==> config.mk <==
export PLATFORM = asap7
export DESIGN_NAME = output_argmax_reader_flat
export DESIGN_NICKNAME = d
export VERILOG_FILES = /design/src/rtl/output_argmax_reader_if.sv /design/src/rtl/output_argmax_reader.sv /design/src/flat_wrapper.sv
export SDC_FILE = /design/constraint.sdc
export NUM_CORES = 1
export LEC_CHECK = 0
export BUFFER_PORTS_ARGS = -buffer_cell BUFx4_ASAP7_75t_R
export CORE_MARGIN = 1
export CORE_UTILIZATION = 58
export CORNER = TC
export CTS_CLUSTER_DIAMETER = 25
export DETAILED_ROUTE_END_ITERATION = 6
export GPL_TIMING_DRIVEN = 0
export HOLD_SLACK_MARGIN = 10.0
export PLACE_DENSITY = 0.9
export SYNTH_ARGS = -nofsm -noshare
export SYNTH_HDL_FRONTEND = slang
export SYNTH_SLANG_ARGS = --single-unit
==> constraint.sdc <==
# times in ps, capacitances in fF
create_clock -name clk -period 405 [get_ports clk]
set_clock_uncertainty 20 [all_clocks]
set_input_delay 60.75 -clock clk [delete_from_list [all_inputs] [get_ports clk]]
set_output_delay 60.75 -clock clk [all_outputs]
set_load 3 [all_outputs]
==> src/rtl/output_argmax_reader_if.sv <==
// Bus between the argmax reader and its surroundings: start request, RAM read
// port (address out, data in) and the classification result.
//   start     host -> reader  begin a scan (honoured only when idle)
//   ram_q     RAM  -> reader  data at the address registered on the last edge
//   ram_addr  reader -> RAM   registered read address
//   busy      reader -> host  scan in progress
//   done      reader -> host  one-cycle pulse, digit/max_val freshly updated
//   digit     reader -> host  index of the largest signed score
//   max_val   reader -> host  largest signed score
// The slave modport is the reader; master is the host/RAM side.
interface output_argmax_reader_if #(
   parameter int DATA_WIDTH = 8,
   parameter int ADDR_WIDTH = 4
) ();
   logic                  start;
   logic [DATA_WIDTH-1:0] ram_q;
   logic [ADDR_WIDTH-1:0] ram_addr;
   logic                  busy;
   logic                  done;
   logic [ADDR_WIDTH-1:0] digit;
   logic [DATA_WIDTH-1:0] max_val;

   modport master (
      output start, ram_q,
      input  ram_addr, busy, done, digit, max_val
   );

   modport slave (
      input  start, ram_q,
      output ram_addr, busy, done, digit, max_val
   );
endinterface

==> src/rtl/output_argmax_reader.sv <==
// Scans output-unit score RAM entries 0..NUM_OUTPUTS-1 through a registered-address
// read port and reports the index and value of the largest signed score.
// Ports:
//   clk    rising-edge clock, shared with the RAM
//   rst_n  asynchronous active-low reset
//   bus    output_argmax_reader_if.slave (start, ram_q in; ram_addr, busy, done,
//          digit, max_val out)
module output_argmax_reader #(
   parameter int DATA_WIDTH  = 8,
   parameter int ADDR_WIDTH  = 4,
   parameter int NUM_OUTPUTS = 10
) (
   input logic                    clk,
   input logic                    rst_n,
   output_argmax_reader_if.slave  bus
);
   localparam logic [1:0] ST_IDLE  = 2'd0;
   localparam logic [1:0] ST_SCAN  = 2'd1;
   localparam logic [1:0] ST_DRAIN = 2'd2;
   localparam logic [1:0] ST_DONE  = 2'd3;

   localparam logic [ADDR_WIDTH-1:0] LAST_ADDR = ADDR_WIDTH'(NUM_OUTPUTS - 1);

   logic [1:0]                   state_q, state_d;
   logic [ADDR_WIDTH-1:0]        addr_q, addr_d;
   logic signed [DATA_WIDTH-1:0] run_max_q, run_max_d;
   logic [ADDR_WIDTH-1:0]        run_idx_q, run_idx_d;
   logic [ADDR_WIDTH-1:0]        digit_q, digit_d;
   logic [DATA_WIDTH-1:0]        max_val_q, max_val_d;

   logic                         sample;
   logic [ADDR_WIDTH-1:0]        sample_idx;

   // ram_q lags ram_addr by one cycle: in SCAN it holds entry addr-1 (nothing
   // valid yet while addr is still 0); in DRAIN it holds the last entry.
   always_comb begin
      sample     = 1'b0;
      sample_idx = addr_q;
      if (state_q == ST_SCAN && addr_q != '0) begin
         sample     = 1'b1;
         sample_idx = addr_q - 1'b1;
      end else if (state_q == ST_DRAIN) begin
         sample = 1'b1;
      end
   end

   // Entry 0 seeds the running max; later entries win only on strictly greater,
   // so ties keep the lowest index.
   always_comb begin
      run_max_d = run_max_q;
      run_idx_d = run_idx_q;
      if (sample && (sample_idx == '0 || $signed(bus.ram_q) > run_max_q)) begin
         run_max_d = $signed(bus.ram_q);
         run_idx_d = sample_idx;
      end
   end

   always_comb begin
      state_d   = state_q;
      addr_d    = addr_q;
      digit_d   = digit_q;
      max_val_d = max_val_q;
      case (state_q)
         ST_IDLE: begin
            if (bus.start) begin
               state_d = ST_SCAN;
               addr_d  = '0;
            end
         end
         ST_SCAN: begin
            if (addr_q == LAST_ADDR) begin
               state_d = ST_DRAIN;
            end else begin
               addr_d = addr_q + 1'b1;
            end
         end
         ST_DRAIN: begin
            // Publish including the final sample so the result is valid with done.
            state_d   = ST_DONE;
            digit_d   = run_idx_d;
            max_val_d = run_max_d;
         end
         ST_DONE: state_d = ST_IDLE;
         default: state_d = ST_IDLE;
      endcase
   end

   always_ff @(posedge clk or negedge rst_n) begin
      if (!rst_n) begin
         state_q   <= ST_IDLE;
         addr_q    <= '0;
         run_max_q <= '0;
         run_idx_q <= '0;
         digit_q   <= '0;
         max_val_q <= '0;
      end else begin
         state_q   <= state_d;
         addr_q    <= addr_d;
         run_max_q <= run_max_d;
         run_idx_q <= run_idx_d;
         digit_q   <= digit_d;
         max_val_q <= max_val_d;
      end
   end

   assign bus.ram_addr = addr_q;
   assign bus.busy     = (state_q == ST_SCAN) || (state_q == ST_DRAIN);
   assign bus.done     = (state_q == ST_DONE);
   assign bus.digit    = digit_q;
   assign bus.max_val  = max_val_q;
endmodule

==> src/flat_wrapper.sv <==
// flat-port wrapper written by rule: the top's interface ports become plain ports
module output_argmax_reader_flat 
#(
   parameter int DATA_WIDTH  = 8,
   parameter int ADDR_WIDTH  = 4,
   parameter int NUM_OUTPUTS = 10
)
  (clk, rst_n, bus_start, bus_ram_q, bus_ram_addr, bus_busy, bus_done, bus_digit, bus_max_val);
  output_argmax_reader_if #(.DATA_WIDTH(DATA_WIDTH), .ADDR_WIDTH(ADDR_WIDTH)) bus_i ();
  input logic clk;
  input logic rst_n;
  input wire logic [$bits(bus_i.start)-1:0] bus_start;
  input wire logic [$bits(bus_i.ram_q)-1:0] bus_ram_q;
  output wire logic [$bits(bus_i.ram_addr)-1:0] bus_ram_addr;
  output wire logic [$bits(bus_i.busy)-1:0] bus_busy;
  output wire logic [$bits(bus_i.done)-1:0] bus_done;
  output wire logic [$bits(bus_i.digit)-1:0] bus_digit;
  output wire logic [$bits(bus_i.max_val)-1:0] bus_max_val;
  assign bus_i.start = bus_start;
  assign bus_i.ram_q = bus_ram_q;
  assign bus_ram_addr = bus_i.ram_addr;
  assign bus_busy = bus_i.busy;
  assign bus_done = bus_i.done;
  assign bus_digit = bus_i.digit;
  assign bus_max_val = bus_i.max_val;
  output_argmax_reader #(.DATA_WIDTH(DATA_WIDTH), .ADDR_WIDTH(ADDR_WIDTH), .NUM_OUTPUTS(NUM_OUTPUTS)) u_core (.clk(clk), .rst_n(rst_n), .bus(bus_i));
endmodule
==> results of run 1 <==
## worst paths after layout
path                                     start                     to  slack (ps)  depth (start not counted)
max                        u_core.run_max_q[3]  u_core.bus.max_val[6]          35                          8
min                                      rst_n    u_core.run_max_q[3]          11                          2
max reg2reg                u_core.run_max_q[3]  u_core.bus.max_val[6]          35                          8
min reg2reg                u_core.run_idx_q[2]    u_core.run_idx_q[2]          36                          1
max in group asynchronous                rst_n      u_core.state_q[1]         324                          2
min in group clk           u_core.run_idx_q[2]    u_core.run_idx_q[2]          36                          1
## sequential cells by signal, indices dropped and copies added (netlist names)
| name | count |
|---|---|
| u_core.bus.max_val | 8 |
| u_core.state_q | 2 |
| u_core.bus.ram_addr | 4 |
| u_core.run_max_q | 8 |
| u_core.run_idx_q | 4 |
| u_core.bus.digit | 4 |
## cells by family (layout without fill, tap and decap cells)
kind of cell,count (synthesis),after routing,synth area share
adders and majority gates,3,3,0.0142
DFF,30,30,0.397
AOI/OAI and AO/OA,70,70,0.264
xor gates and xnor gates,5,5,0.0285
buffers and inverters,53,89,0.110
and+or+nand+nor,59,59,0.185
other,1,30,0.00153
## per-layer routing
| layer | track usage | wire length [µm] | vias to the layer above |
|---|---|---|---|
| M1 | - | - | 846 |
| M2 | 0.183 | 181 | 1131 |
| M3 | 0.163 | 248 | 141 |
| M4 | 0.0281 | 53 | 25 |
| M5 | 0.0300 | 19 | 0 |
| M6 | 0 | 0 | 0 |
| M7 | 0 | 0 | - |
## power by group through the flow
stage	logic [mW]	registers (mW)	clock network, mW
finish	0.447	0.186	0.0443
global route	0.468	0.189	0.0478
CTS	0.447	0.186	0.0452
detailed placement	0.445	0.189	0
global placement	0.442	0.188	0
floorplan	0.365	0.185	0
## cell usage after synthesis, drive strengths merged
library cell	count
AND2	7
AND3	3
AND4	1
AO21	26
AO211	1
AO22	1
AOI21	10
AOI211	1
BUF	16
DFFASRHQN	30
INV	37
MAJ	3
NAND2	11
NOR2	7
OA21	3
OA211	25
OAI21	3
OR3	26
OR4	3
OR5	1
TIEHI	1
XNOR2	3
XOR2	2
## area by class of cell
class,instances,area [µm²],area share
Buffer,16,1.53,0.0440
Clock buffer,7,0.510,0.0147
Inverter,37,1.62,0.0465
Multi-Input combinational cell,137,14.1,0.405
Sequential cell,30,11.4,0.327
Tap cell,50,1.46,0.0419
Tie cell,30,1.31,0.0377
Timing Repair Buffer,29,2.93,0.0842
==> flow_metrics.tcl, run 1 <==
set metrics [dict create \
    die-area_um2 81.5 \
    yosysWarnings 1 \
    diodes 0 \
    fin_cells 336 \
    ant_nets 0 \
    maxCapViolations 0 \
    die_w_um 9.03 \
    path_common_cell "OA211x2" \
    drt-wirelength-per-cell_um 1.49 \
    status "finished clean" \
    required_ps 417 \
    fin_util 0.740 \
    p_sw_uw 288 \
    final_cell_area_um2 34.8 \
    synth.area.top_cells "DFFASRHQNx1 (40%), OA211x2 (10%), AO21x1 (7.9%)" \
    end_kind "flop" \
    critical_path.max_stage_delay_ps 81 \
    cts_tree "built" \
    synthToLayoutAreaGrowth_pct 21.5 \
    syn_area_per_cell_um2 0.130 \
    crit_fanout 10 \
    cts_setup_buffers 0 \
    htreeDepth 2 \
    crit_chain "AND2x4, OR4x1, OR5x1, OA211x2, BUFx6f, NOR2x1, BUFx2, OA211x2" \
    p_clk_frac 0.065 \
    peakVddDrop_v 0.00435 \
    ys_types 29 \
    slew_viol_final 0 \
    root_buffer "BUFx2" \
    cts_resized 0 \
    dpl_cell_area_um2 34.2 \
    yosys.area.top_type "DFFASRHQNx1" \
    maxSlewHeadroom 0.758 \
    setup_slack_ps 34.9 \
    setup_viol 0 \
    clockBufferDepth 2 \
    rows 25 \
    ios 29 \
    p_seq_frac 0.275 \
    layout.nets 297 \
    final_cell_mix "INVx1 (37), DFFASRHQNx1 (30), TIEHIx1 (30), BUFx4 (28)" \
    drtPass1Iterations 3 \
    core_region_area_um2 47.0 \
    powerDensity_mw_per_mm2 19500 \
    total_power_uw 678 \
    clock-sinks 30 \
    clkTransAtPathRegs_ps 26 \
    critPathTopFamily "simple AND/OR/NAND/NOR gates" \
    tightestPinTransition_ps 77.5 \
    crit_arrival_ps 383 \
    synth-seq-cells 30 \
    grt_pass1_wl_um 849 \
    gp_congestion 0.514 \
    max_freq_ghz 2.70 \
    synth_top_area_share 0.397 \
    clkLatencyLatePin_ps 49 \
    syn_area_um2 28.7 \
    via_per_inst 6.38 \
    critPathBufInv 2 \
    pwr-share-comb 0.660 \
    grt-ovfl-total 0 \
    min_path_type "in -> async" \
    cts_buffers 5 \
    dp.cells 328 \
    fillers 251 \
    grt_max_degree 31 \
    initial_utilization 0.609 \
    grt.total_usage 0.0825 \
    crit_path_top_delay_cell "DFFASRHQNx1" \
    drive_above_1_share 0.332 \
    drc 0 \
    holdBufCountCts 1 \
    grt_pass1_vias 1959 \
    swShare 0.425 \
    place_ws_ps 36.7 \
    start_kind "flop" \
    final-hold-violation-count 0 \
    drt_iter0_markers 53 \
    rsz0062_at_grt "no" \
    port_buffers 28 \
    internal-power_uw 390 \
    holdWs_ps 11.0 \
    syn_inst 221 \
    dp_hpwl_um 398 \
    final_common_cell "INVx1" \
    leakagePower_nw 24.0 \
    routed_wl_um 502 \
    min_period_over_period 0.914 \
    min_period_ps 370 \
    vias 2143 \
    die_h_um 9.03 \
    crit_type "reg -> reg" \
    synth.yosys.seq_area_share 0.397 \
    fin_tns_setup_ps 0 \
]
No activity file was read; power rests on OpenSTA's default activity.
==> run 2: changes to the inputs <==
Settings changed: BUFFER_PORTS_ARGS -buffer_cell BUFx4_ASAP7_75t_R to default, CORE_ASPECT_RATIO from default to 1.25, CORE_UTILIZATION 58 to 57, DONT_BUFFER_PORTS from default to 1, PLACE_DENSITY 0.9 to 0.87.
Clock period 405 ps to 320 ps, I/O delays scaled along.
==> flow_metrics.tcl, run 2 (same netlist as run 1, synthesis figures left out) <==
set metrics [dict create \
    status "complete, but fails checks" \
    violations "setup timing" \
    drc 0 \
    htreeDepth 2 \
    initial_utilization 0.584 \
    ant_nets 0 \
    grt_pass1_vias 1960 \
    clockBufferDepth 2 \
    die-area_um2 82.8 \
    p_clk_frac 0.063 \
    clkTransAtPathRegs_ps 26 \
    crit_chain "AO22x1, AO21x1, OR5x1, OA211x2, BUFx6f, BUFx12f, OR3x1, OA211x2" \
    grt-ovfl-total 0 \
    synthToLayoutAreaGrowth_pct 21.4 \
    crit_fanout 10 \
    required_ps 342 \
    final_cell_area_um2 34.8 \
    drtPass1Iterations 4 \
    path_common_cell "OA211x2" \
    cts_tree "built" \
    setup_viol 24 \
    place_ws_ps -38.3 \
    min_path_type "in -> async" \
    dpl_cell_area_um2 31.7 \
    route.m4.wl_um 53 \
    final-hold-violation-count 0 \
    maxSlewHeadroom 0.598 \
    drive_above_1_share 0.340 \
    clkLatencyLatePin_ps 49 \
    fin_util 0.709 \
    diodes 0 \
    drt_iter0_markers 46 \
    port_buffers 0 \
    fillers 258 \
    crit_arrival_ps 373 \
    leakagePower_nw 23.7 \
    slew_viol_final 0 \
    holdWs_ps 13.9 \
    clock-sinks 30 \
    route.layer.m2.wl_um 187 \
    total_power_uw 887 \
    min_period_over_period 1.10 \
    ff_latch_area_um2 11.4 \
    swShare 0.426 \
    vias 2208 \
    multi_input_area_um2 14.2 \
    powerDensity_mw_per_mm2 25500 \
    grt.total_usage 0.0831 \
    wl_m3_um 290 \
    rsz0062_at_grt "yes" \
    routed_wl_um 552 \
    rows 29 \
    max_freq_ghz 2.85 \
    grt_max_degree 31 \
    cts_buffers 5 \
    crit_path_top_delay_cell "DFFASRHQNx1" \
    root_buffer "BUFx2" \
    pwr-share-comb 0.676 \
    crit_type "reg -> reg" \
    maxCapViolations 0 \
    drt-wirelength-per-cell_um 1.61 \
    layout.nets 296 \
    die_w_um 8.34 \
    core_region_area_um2 49.0 \
    ios 29 \
    dp_hpwl_um 380 \
    die_h_um 9.93 \
    start_kind "flop" \
    peakVddDrop_v 0.00560 \
    critical_path.max_stage_delay_ps 77 \
    final_common_cell "INVx1" \
    p_sw_uw 378 \
    internal-power_uw 509 \
    min_period_ps 351 \
    p_seq_frac 0.261 \
    highest_layer "M5" \
    final_cell_mix "INVx1 (36), DFFASRHQNx1 (30), TIEHIx1 (30), BUFx2 (28)" \
    setup_slack_ps -31.3 \
    grt_pass1_wl_um 898 \
    tightestPinTransition_ps 129 \
    gp_congestion 0.524 \
    via_per_inst 6.44 \
    end_kind "flop" \
]
-- run 2: cell count changes in the layout (fill, tap and decap cells not counted) --
cell     delta
BUFx4      -28
BUFx3      +14
BUFx2       +9
BUFx6f      +4
INVx1       -1
INVx2       +1
NAND2x1     -1
NAND2x2     +1
NOR2x1      -1
NOR2x2      +1
-- run 2: final timing paths --
check | startpoint | end | slack, ps | cells past startpoint
setup / recovery | u_core.run_max_q[2] | u_core.bus.max_val[1] | -31 | 8
hold / removal | rst_n | u_core.bus.max_val[6] | 14 | 2
setup reg to reg | u_core.run_max_q[2] | u_core.bus.max_val[1] | -31 | 8
hold reg to reg | u_core.run_idx_q[0] | u_core.run_idx_q[0] | 38 | 1
max in group asynchronous | rst_n | u_core.run_max_q[2] | 236 | 2
min in group clk | bus_ram_q[0] | u_core.run_max_q[0] | 15 | 4
-- run 2: area by class of cell --
type	count	share of cell area
clock buffer	7	0.0147
tie	30	0.0377
buffer	16	0.0461
tap	58	0.0486
timing repair buffer	28	0.0708
inverter	37	0.0469
sequential	30	0.327
multi-input combinational	137	0.408
-- run 2: what timing repair did --
item / 4_1_cts / 5_1_grt
setup buffers: 12 / 4
hold buffers: 8 / 3
gates resized for setup: 4 / 1
endpoints found under the setup margin: 24 / 25
pin swaps: 6 / 0
endpoints found under the hold margin: 36 / 3
cloned: 1 / 0
-- run 2: metal layers --
metal  GRT usage  up-vias
M1             -      844
M2         0.176     1200
M3         0.181      139
M4        0.0256       25
M5        0.0202        0
M6             0        0
M7             0        -
-- run 2: critical path: cells and delay by family, from the launching register on --
kind / cells / cell delay (ps)
AOI/OAI and AO/OA: 4 / 132
DFF: 1 / 77
and+or+nand+nor: 2 / 70
buffers and inverters: 2 / 45
-- run 2: power groups by stage --
| stage | clock network [mW] | logic [mW] | registers, mW |
|---|---|---|---|
| detailed placement | 0 | 0.508 | 0.239 |
| global route | 0.0603 | 0.626 | 0.234 |
| floorplan | 0 | 0.468 | 0.234 |
| global placement | 0 | 0.504 | 0.238 |
| finish | 0.0558 | 0.600 | 0.231 |
| CTS | 0.0576 | 0.577 | 0.231 |
-- run 2: metrics by stage --
step / instances / setup TNS, ps
finish: 343 / -632
global route: 343 / -738
CTS: 336 / -517
detailed placement: 308 / -767
global placement: 308 / -754
floorplan: 250 / -489
==> run 3: changes to the inputs <==
Settings changed: SETUP_SLACK_MARGIN from default to 40.0.
==> flow_metrics.tcl, run 3 (same netlist as run 1, synthesis figures left out) <==
set metrics [dict create \
    crit_chain "XNOR2x1, OR4x1, OR5x1, OA211x2, BUFx6f, BUFx6f, OR3x1, OA211x2" \
    clkTransAtPathRegs_ps 30 \
    setup_slack_ps -29.3 \
    core_region_area_um2 49.0 \
    ant_nets 0 \
    port_buffers 0 \
    holdWs_ps 11.3 \
    place_ws_ps -39.1 \
    fillers 235 \
    htreeDepth 2 \
    total_power_uw 962 \
    p_clk_frac 0.082 \
    drtPass1Iterations 4 \
    grt_pass1_wl_um 945 \
    status "complete, but fails checks" \
    layout.nets 305 \
    internal-power_uw 565 \
    crit_fanout 5 \
    via_per_inst 6.43 \
    violations "setup timing" \
    maxSlewHeadroom 0.600 \
    vias 2270 \
    synthToLayoutAreaGrowth_pct 27.5 \
    min_period_ps 349 \
    ios 29 \
    final-hold-violation-count 0 \
    rows 29 \
    p_seq_frac 0.239 \
    gp_congestion 0.515 \
    cts_tree "built" \
    critical_path.max_stage_delay_ps 72 \
    grt-ovfl-total 0 \
    drt-wirelength-per-cell_um 1.64 \
    fin_cells 353 \
    drt_iter0_markers 23 \
    grt_pass1_vias 2129 \
    powerDensity_mw_per_mm2 26400 \
    routed_wl_um 580 \
    clkLatencyLatePin_ps 50 \
    root_buffer "BUFx2" \
    end_kind "flop" \
    drc 0 \
    crit_arrival_ps 373 \
    clock-sinks 30 \
    fin_util 0.745 \
    dp.cells 308 \
    reg2reg_from "u_core.run_max_q[4]" \
    initial_utilization 0.584 \
    required_ps 344 \
    die_w_um 8.34 \
    tightestPinTransition_ps 128 \
    critPathBufInv 2 \
    final_common_cell "INVx1" \
    grt_max_degree 31 \
    drive_above_1_share 0.386 \
    diodes 0 \
    p_sw_uw 397 \
    max_freq_ghz 2.86 \
    rr_worst_depth 8 \
    start_kind "flop" \
    cts_buffers 5 \
    setup_viol 24 \
    critPathTopFamily "simple AND/OR/NAND/NOR gates" \
    grt.total_usage 0.0888 \
    rr_endpoint "u_core.bus.max_val[1]" \
    dp_hpwl_um 385 \
    leakagePower_nw 26.4 \
    die-area_um2 82.8 \
    crit_type "reg -> reg" \
    final_cell_mix "INVx1 (33), DFFASRHQNx1 (30), TIEHIx1 (30), BUFx3 (27), OR3x1 (26)" \
    clockBufferDepth 2 \
    min_path_type "in -> async" \
    slew_viol_final 0 \
    min_period_over_period 1.09 \
    rrSetupSlack_ps -29 \
    pwr-share-comb 0.679 \
    die_h_um 9.93 \
    swShare 0.412 \
    maxCapViolations 0 \
    rsz0062_at_grt "yes" \
    crit_path_top_delay_cell "DFFASRHQNx1" \
    peakVddDrop_v 0.00522 \
]
run 3: power by group through the flow:
stage / Combinational (mW) / Sequential [mW] / Clock, mW
global placement: 0.508 / 0.238 / 0
floorplan: 0.471 / 0.234 / 0
detailed placement: 0.512 / 0.240 / 0
CTS: 0.614 / 0.229 / 0.0795
global route: 0.679 / 0.232 / 0.0833
finish: 0.653 / 0.230 / 0.0788
run 3: worst max path at each step:
stage / startpoint / to / slack (ps) / depth (start not counted)
after global placement: u_core.run_max_q[3] / u_core.run_max_q[2] / -37 / 8
after CTS: u_core.run_max_q[3] / u_core.bus.max_val[1] / -26 / 8
after detailed placement: u_core.run_max_q[3] / u_core.run_max_q[6] / -39 / 8
after global routing: u_core.run_max_q[3] / u_core.bus.max_val[1] / -36 / 9
final: u_core.run_max_q[4] / u_core.bus.max_val[1] / -29 / 8
after floorplan: u_core.run_max_q[3] / u_core.run_max_q[2] / -25 / 8
run 3: cell type report:
| class | count | area (µm²) | share of cell area |
|---|---|---|---|
| tap | 58 | 1.69 | 0.0463 |
| sequential | 30 | 11.4 | 0.311 |
| tie | 30 | 1.31 | 0.0359 |
| timing repair buffer | 37 | 3.38 | 0.0926 |
| buffer | 16 | 1.84 | 0.0503 |
| inverter | 37 | 1.72 | 0.0471 |
| clock buffer | 8 | 0.816 | 0.0224 |
| multi-input combinational | 137 | 14.4 | 0.394 |
run 3: per-layer routing:
layer,track usage,wire length (µm)
M5,0.0264,19
M7,0,0
M4,0.0204,62
M6,0,0
M3,0.196,311
M2,0.186,187
run 3: through the flow:
stage | TNS [ps] | cell area [µm²]
2_1_floorplan | -489 | 30.1
3_3_place_gp | -760 | 31.8
3_5_place_dp | -786 | 31.8
4_1_cts | -531 | 35.5
5_1_grt | -746 | 36.5
6_report | -595 | 36.5
run 3: what timing repair did:
item,in CTS,in global routing
setup endpoints to repair,28,29
setup buffers,15,9
hold buffers,10,0
hold endpoints to repair,38,0
cloned,3,0
pin swaps,11,2
resized for setup,15,7
